`src/rtl/coef_reg_bank_pkg.sv`:
```
// coef_reg_bank_pkg: default sizing shared by the coefficient bank files
package coef_reg_bank_pkg;
  localparam int COEF_W = 8;
  localparam int COEF_DEPTH = 4;
endpackage

```
`src/rtl/coef_reg_bank_if.sv`:
```
// coef_reg_bank_if: load, read and stream signals of the coefficient bank
interface coef_reg_bank_if
  import coef_reg_bank_pkg::*;
#(parameter int WIDTH = COEF_W, parameter int DEPTH = COEF_DEPTH) ();
  localparam int AW = $clog2(DEPTH);
  logic clr, wr_en, sh_en, seq_start, seq_next, seq_valid, seq_last, err;
  logic [AW-1:0] wr_addr, rd_addr;
  logic [WIDTH-1:0] wr_data, sh_in, sh_out, rd_data, seq_data;
  modport master(
    output clr, wr_en, wr_addr, wr_data, sh_en, sh_in, rd_addr, seq_start, seq_next,
    input sh_out, rd_data, seq_valid, seq_data, seq_last, err
  );
  modport slave(
    input clr, wr_en, wr_addr, wr_data, sh_en, sh_in, rd_addr, seq_start, seq_next,
    output sh_out, rd_data, seq_valid, seq_data, seq_last, err
  );
endinterface

```
`src/rtl/coef_seq_ctr.sv`:
```
// coef_seq_ctr: pointer and active flag of the coefficient stream
module coef_seq_ctr
  import coef_reg_bank_pkg::*;
#(parameter int DEPTH = COEF_DEPTH, localparam int AW = $clog2(DEPTH)) (
  input  logic          clk_n,
  input  logic          rst_n,
  input  logic          clr,
  input  logic          start,
  input  logic          next,
  output logic [AW-1:0] ptr,
  output logic          valid,
  output logic          last
);
  localparam logic [AW-1:0] LAST_PTR = AW'(DEPTH - 1);
  assign last = valid && ptr == LAST_PTR;
  // clr beats start beats next; stepping past the last entry ends the stream
  always_ff @(negedge clk_n or negedge rst_n)
    if (!rst_n) begin
      ptr <= '0;
      valid <= 1'b0;
    end else if (clr) begin
      ptr <= '0;
      valid <= 1'b0;
    end else if (start) begin
      ptr <= '0;
      valid <= 1'b1;
    end else if (next && valid) begin
      ptr <= last ? '0 : ptr + AW'(1);
      valid <= !last;
    end
endmodule

```
`src/rtl/coef_reg_bank.sv`:
```
// coef_reg_bank: coefficient register bank with addressed, shift and stream access
module coef_reg_bank
  import coef_reg_bank_pkg::*;
#(parameter int WIDTH = COEF_W, parameter int DEPTH = COEF_DEPTH) (
  input logic            clk_n,
  input logic            rst_n,
  coef_reg_bank_if.slave bus
);
  localparam int AW = $clog2(DEPTH);
  localparam logic [AW:0] DEPTH_W = (AW + 1)'(DEPTH);
  logic [WIDTH-1:0] mem [DEPTH];
  logic [AW-1:0] ptr;
  logic wr_ok;
  assign wr_ok = {1'b0, bus.wr_addr} < DEPTH_W;
  coef_seq_ctr #(.DEPTH(DEPTH)) u_seq (
    .clk_n (clk_n),
    .rst_n (rst_n),
    .clr   (bus.clr),
    .start (bus.seq_start),
    .next  (bus.seq_next),
    .ptr   (ptr),
    .valid (bus.seq_valid),
    .last  (bus.seq_last)
  );
  // storage: clr beats shift beats addressed write; other entries hold
  always_ff @(negedge clk_n or negedge rst_n)
    if (!rst_n) begin
      for (int i = 0; i < DEPTH; i++) mem[i] <= '0;
    end else if (bus.clr) begin
      for (int i = 0; i < DEPTH; i++) mem[i] <= '0;
    end else if (bus.sh_en) begin
      mem[0] <= bus.sh_in;
      for (int i = 1; i < DEPTH; i++) mem[i] <= mem[i-1];
    end else if (bus.wr_en && wr_ok) begin
      mem[bus.wr_addr] <= bus.wr_data;
    end
  // err pulses when a write is lost to a shift or an out-of-range address
  always_ff @(negedge clk_n or negedge rst_n)
    if (!rst_n) bus.err <= 1'b0;
    else bus.err <= !bus.clr && bus.wr_en && (bus.sh_en || !wr_ok);
  // read ports are live views of the stored entries
  always_comb begin
    bus.rd_data = {1'b0, bus.rd_addr} < DEPTH_W ? mem[bus.rd_addr] : '0;
    bus.sh_out = mem[DEPTH-1];
    bus.seq_data = bus.seq_valid ? mem[ptr] : '0;
  end
endmodule

```
`src/flat_wrapper.sv`:
```
// flat-port wrapper written by rule: the top's interface ports become plain ports
module coef_reg_bank_flat import coef_reg_bank_pkg::*;
#(parameter int WIDTH = COEF_W, parameter int DEPTH = COEF_DEPTH)
  (clk_n, rst_n, bus_clr, bus_wr_en, bus_wr_addr, bus_wr_data, bus_sh_en, bus_sh_in, bus_rd_addr, bus_seq_start, bus_seq_next, bus_sh_out, bus_rd_data, bus_seq_valid, bus_seq_data, bus_seq_last, bus_err);
  coef_reg_bank_if #(.WIDTH(WIDTH), .DEPTH(DEPTH)) bus_i ();
  input logic clk_n;
  input logic rst_n;
  input wire logic [$bits(bus_i.clr)-1:0] bus_clr;
  input wire logic [$bits(bus_i.wr_en)-1:0] bus_wr_en;
  input wire logic [$bits(bus_i.wr_addr)-1:0] bus_wr_addr;
  input wire logic [$bits(bus_i.wr_data)-1:0] bus_wr_data;
  input wire logic [$bits(bus_i.sh_en)-1:0] bus_sh_en;
  input wire logic [$bits(bus_i.sh_in)-1:0] bus_sh_in;
  input wire logic [$bits(bus_i.rd_addr)-1:0] bus_rd_addr;
  input wire logic [$bits(bus_i.seq_start)-1:0] bus_seq_start;
  input wire logic [$bits(bus_i.seq_next)-1:0] bus_seq_next;
  output wire logic [$bits(bus_i.sh_out)-1:0] bus_sh_out;
  output wire logic [$bits(bus_i.rd_data)-1:0] bus_rd_data;
  output wire logic [$bits(bus_i.seq_valid)-1:0] bus_seq_valid;
  output wire logic [$bits(bus_i.seq_data)-1:0] bus_seq_data;
  output wire logic [$bits(bus_i.seq_last)-1:0] bus_seq_last;
  output wire logic [$bits(bus_i.err)-1:0] bus_err;
  assign bus_i.clr = bus_clr;
  assign bus_i.wr_en = bus_wr_en;
  assign bus_i.wr_addr = bus_wr_addr;
  assign bus_i.wr_data = bus_wr_data;
  assign bus_i.sh_en = bus_sh_en;
  assign bus_i.sh_in = bus_sh_in;
  assign bus_i.rd_addr = bus_rd_addr;
  assign bus_i.seq_start = bus_seq_start;
  assign bus_i.seq_next = bus_seq_next;
  assign bus_sh_out = bus_i.sh_out;
  assign bus_rd_data = bus_i.rd_data;
  assign bus_seq_valid = bus_i.seq_valid;
  assign bus_seq_data = bus_i.seq_data;
  assign bus_seq_last = bus_i.seq_last;
  assign bus_err = bus_i.err;
  coef_reg_bank #(.WIDTH(WIDTH), .DEPTH(DEPTH)) u_core (.clk_n(clk_n), .rst_n(rst_n), .bus(bus_i));
endmodule
```
`config.mk`:
```
export PLATFORM = ihp-sg13g2
export DESIGN_NAME = coef_reg_bank_flat
export DESIGN_NICKNAME = d
export VERILOG_FILES = /design/src/rtl/coef_reg_bank_pkg.sv /design/src/rtl/coef_reg_bank_if.sv /design/src/rtl/coef_seq_ctr.sv /design/src/rtl/coef_reg_bank.sv /design/src/flat_wrapper.sv
export SDC_FILE = /design/constraint.sdc
export NUM_CORES = 1
export LEC_CHECK = 0
export ABC_AREA = 1
export BUFFER_PORTS_ARGS = -buffer_cell sg13g2_buf_4
export CAP_MARGIN = 10
export CORE_ASPECT_RATIO = 0.7
export CORE_MARGIN = 20
export CORE_UTILIZATION = 57
export DETAILED_ROUTE_END_ITERATION = 6
export PLACE_DENSITY = 0.82
export SYNTH_ARGS = -nofsm -noshare
export SYNTH_HDL_FRONTEND = slang
export SYNTH_SLANG_ARGS = --single-unit
```
`constraint.sdc`:
```
create_clock -name clk_n -period 0.95 [get_ports clk_n]
set_input_delay 0.1425 -clock clk_n [delete_from_list [all_inputs] [get_ports clk_n]]
set_output_delay 0.1425 -clock clk_n [all_outputs]
set_load 0.01 [all_outputs]
```
==> results of run 1 <==
==> metrics by stage <==
| stage | hold slack [ps] | std cells |
|---|---|---|
| 2_1_floorplan | 292 | 401 |
| 3_3_place_gp | 374 | 525 |
| 4_1_cts | 371 | 588 |
| 3_5_place_dp | 379 | 525 |
==> synthesized netlist by cell type <==
library cell / count / area share [%]
nor2b_1: 1 / 0.20
a22oi_1: 8 / 1.9
buf_1: 22 / 3.5
dfrbpq_1: 36 / 38
nand2_2: 1 / 0.24
nand3_1: 25 / 4.9
inv_1: 26 / 3.1
buf_4: 1 / 0.32
nor2_1: 59 / 9.3
inv_2: 2 / 0.32
nor2_2: 5 / 1.2
nand2_1: 164 / 26
nor3_1: 16 / 3.2
o21ai_1: 10 / 2.0
and2_1: 1 / 0.20
a21oi_1: 18 / 3.6
inv_4: 2 / 0.47
and3_1: 1 / 0.28
a21oi_2: 3 / 0.95
==> cells by family after synthesis <==
family | share of synthesized area (%)
and+or+nand+nor | 45.5
buffers and inverters | 7.67
AOI/OAI and AO/OA | 8.38
DFF | 38.5
==> timing repair <==
action / CTS
gates resized for setup: 109
setup endpoints to repair: 60
setup buffers: 16
pin swaps: 53
==> impl_metrics.toml, run 1 <==
[yosys]
synth_area_um2 = 4590
yosysSeqAreaShare_pct = 38.5
synthesis.instances = 401
ys_ff_latch = 36
yosysWarnings = 1
syn_avg_cell_area_um2 = 11.4
synth_nets = 428
ys_types = 19

[cts]
clk_path_buf_depth = 2
cts_buffers = 9
clockRootBuffer = "buf_4"
cts.sinks = 36
htreeDepth = 3
cts_hold_buf = 0

[place]
dpl_cell_area_um2 = 6330
place_hpwl_um = 10300
place.gp.congestion = 0.523
numPortBuffers = 53
pre_cts_ws_ps = -450

[floorplanning]
die_h_um = 115
die_w_um = 147
floorplan.initialDensity_pct = 59.7
pin_count = 54
fp-row-count = 19

[status]
haltStage = "global routing (5_1_grt)"
error = "[ERROR DPL-0038] Utilization greater than 100%, impossible to legalize"
status = "aborted with a tool error"

[grt]
grt_max_degree = 9

[sta]
crit_endpoint = "bus_seq_data[6]"
worst-ep-kind = "top-level output"
==> inputs of run 2 (changes only) <==
--- a/config.mk
+++ b/config.mk
@@ -8,11 +8,10 @@
 export ABC_AREA = 1
 export BUFFER_PORTS_ARGS = -buffer_cell sg13g2_buf_4
 export CAP_MARGIN = 10
-export CORE_ASPECT_RATIO = 0.7
 export CORE_MARGIN = 20
-export CORE_UTILIZATION = 57
+export CORE_UTILIZATION = 40
 export DETAILED_ROUTE_END_ITERATION = 6
-export PLACE_DENSITY = 0.82
+export PLACE_DENSITY_LB_ADDON = 0.15
 export SYNTH_ARGS = -nofsm -noshare
 export SYNTH_HDL_FRONTEND = slang
 export SYNTH_SLANG_ARGS = --single-unit
==> run 2 against run 1 <==
Effect of this change:
- synthesized area unchanged
- synthesized cell count unchanged
- the flow now finishes, with violations (setup timing)
==> impl_metrics.toml, run 2 <==
[status]
status = "finished with violations"
violations = "setup timing"

[power_and_ir_drop]
pwr-share-seq_pct = 53.0
switching_share_pct = 25.4
p_int_uw = 3150
total_power_uw = 4220
peakVddDrop_mv = 10.2
p_clk_share_pct = 26.1
p_per_area_nw_per_um2 = 539
p_leak_uw = 0.263
p_sw_uw = 1070
power_frac_comb_pct = 20.9

[yosys]
synth-simple-area-share_pct = 45.5
synth_most_common_cell = "nand2_1"
synthesis.instances = 401
synth_compound_area_share_pct = 8.38
yosysTopAreaCellShare_pct = 38.5
synth.area.top_cells = "dfrbpq_1, nand2_1, nor2_1, nand3_1, a21oi_1"
yosysSeqAreaShare_pct = 38.5
ys_top_cells_by_count = "nand2_1, nor2_1, dfrbpq_1, inv_1, nand3_1"
ys.flop_type = "dfrbpq_1"
synth_area_leader_cell = "dfrbpq_1"
ys_types = 19
synth_nets = 428
synth_area_um2 = 4590
syn_avg_cell_area_um2 = 11.4
yosysWarnings = 1
synth_comb_area_leader = "simple AND/OR/NAND/NOR gates"
muxShareOfSynthArea_pct = 0
synthXorXnorAreaFrac_pct = 0
ys_ff_latch = 36

[critical_path]
crit_arrival_ps = 1430
startpoint = "u_core.u_seq.ptr[1]"
timing.rr.start = "u_core.u_seq.valid"
cpMostUsedCell = "nor2_2"
required_ps = 810
crit_type = "flip-flop to output pin"
end_kind = "output pin"
cp_cell_sequence = "inv_4 -> nor2_2 -> buf_2 -> nand2_2 -> o21ai_1 -> nor2_1 -> nor2_2 -> buf_4"
cp_slowest_cell = "dfrbpq_2"
crit_fanout = 5
cp-start-kind = "flip-flop"
cpPeakStageDelay_ps = 210

[cts]
cts_tree = "done"
clockRootBuffer = "buf_4"
cts_buffers = 9
clk_path_buf_depth = 2
htreeDepth = 3
clkSlewWorstSetupHoldPaths_ps = 30
worstSkewPairLatency_ps = 220
cts.sinks = 36

[hold_path]
min_path_type = "flip-flop to flip-flop"
hold_start = "u_core.mem[9]"

[route]
drt_iter0_drc = 196
wirelength_metal2_um = 7240
metal3_length_um = 5890
wire_per_inst_um = 23.2
wl_metal4_um = 653
vias = 3231
drc = 0
first_pass_iters = 4
drt-total-wl_um = 13800
via_per_inst = 5.43
final_antenna_net_count = 0

[final_layout]
area_growth_pct = 70.5
final_util_pct = 71.9
drive_gt1_share_pct = 43.5
largest_reg_flops = 24
final_cell_count_no_fill = 595
final_common_cell = "nand2_1"
mostFrequentLayoutCells = "nand2_1, buf_1, inv_1"
regMostFlops = "u_core.mem"
finalNetCount = 620
n_antenna_cell = 0

[floorplanning]
die_h_um = 147
nWellTaps = 0
fp-row-count = 27
pin_count = 54
core_area_um2 = 10900
dieArea_um2 = 21600
die_w_um = 147
floorplan.initialDensity_pct = 42.2

[grt]
grt.busiest_layer = "Metal2"
grtUsagemetal4_pct = 0
grt_pass1_vias = 3162
use_metal3_pct = 13.2
grt_max_degree = 9
grt_use_metal2_pct = 21.5
grt_pass1_wl_um = 20500
grt_usage_pct = 8.44
grt_overflow = 0
antenna_found_initial = 0

[sta]
drv_fanout = 0
holdWs_ps = 381
max_slew_margin_pct = 90.1
fin_skew_ps = 11.5
rsz0062_at_grt = "yes"
finalWorstSetupSlack_ps = -625
drv_slew = 0
hold_viol = 0
worstMarginPinSlew_ps = 249
setup-violations-final = 60

[place]
numPortBuffers = 53
place.gp.congestion = 0.532
place_hpwl_um = 10200
dp_cells = 530
pre_cts_ws_ps = -486

[run]
drv_cap = 0
-- run 2: final timing paths --
| check | to | slack (ps) | depth (start not counted) |
|---|---|---|---|
| worst max-delay path | bus_seq_data[6] | -620 | 8 |
| worst min-delay path | u_core.mem[9] | 380 | 3 |
| worst max register to register | u_core.u_seq.valid | 100 | 6 |
| worst min register to register | u_core.mem[9] | 380 | 3 |
| max in group asynchronous | u_core.u_seq.valid | 170 | 3 |
| min in group asynchronous | u_core.mem[15] | 670 | 2 |
-- run 2: critical path, delay by kind of cell, from the launching register on --
kind / cells / cell delay, ps
AND/OR/NAND/NOR: 4 / 220
AO/OA/AOI/OAI: 1 / 50
buffers and inverters: 3 / 240
flip-flops: 1 / 210
-- run 2: metrics by stage --
| stage | TNS [ps] | cell area, µm² |
|---|---|---|
| detailed placement | -19810 | 6500 |
| global route | -17990 | 7820 |
| CTS | -15290 | 7510 |
| floorplan | -12280 | 4820 |
| global placement | -19280 | 6500 |
| finish | -16030 | 7820 |
-- run 2: cells by family (layout without fill, tap and decap cells) --
family | count (synthesis) | count (layout)
AO/OA/AOI/OAI | 39 | 39
buffers and inverters | 53 | 247
flip-flops | 36 | 36
AND/OR/NAND/NOR | 273 | 273
-- run 2: power groups by stage --
stage               Sequential, µW  Combinational [µW]  Clock, µW
global placement              2230                 670        166
CTS                           2230                 822       1090
detailed placement            2230                 680        166
global route                  2240                 945       1230
floorplan                     2210                 267        166
finish                        2240                 882       1100
-- run 2: what timing repair did --
action	in CTS	in global routing
gates resized for setup	107	54
setup buffers	12	15
hold buffers	0	0
pin swaps	54	32
gates cloned	0	0
setup endpoints to repair	60	59
-- run 2: cell type report --
class,count,area [µm²]
inverters,29,192
clock inverters,40,218
flip-flops and latches,36,1820
clock buffers,9,131
multi-input cells,312,2860
repair buffers,169,2600
fillers,557,3060
-- run 2: per-layer routing --
| metal | vias up | share of wire [%] |
|---|---|---|
| Metal1 | 1668 | - |
| Metal3 | 113 | 43 |
| Metal4 | 3 | 4.7 |
| Metal2 | 1447 | 52 |
| Metal5 | - | 0.28 |
(Power assumes the default switching activity.)
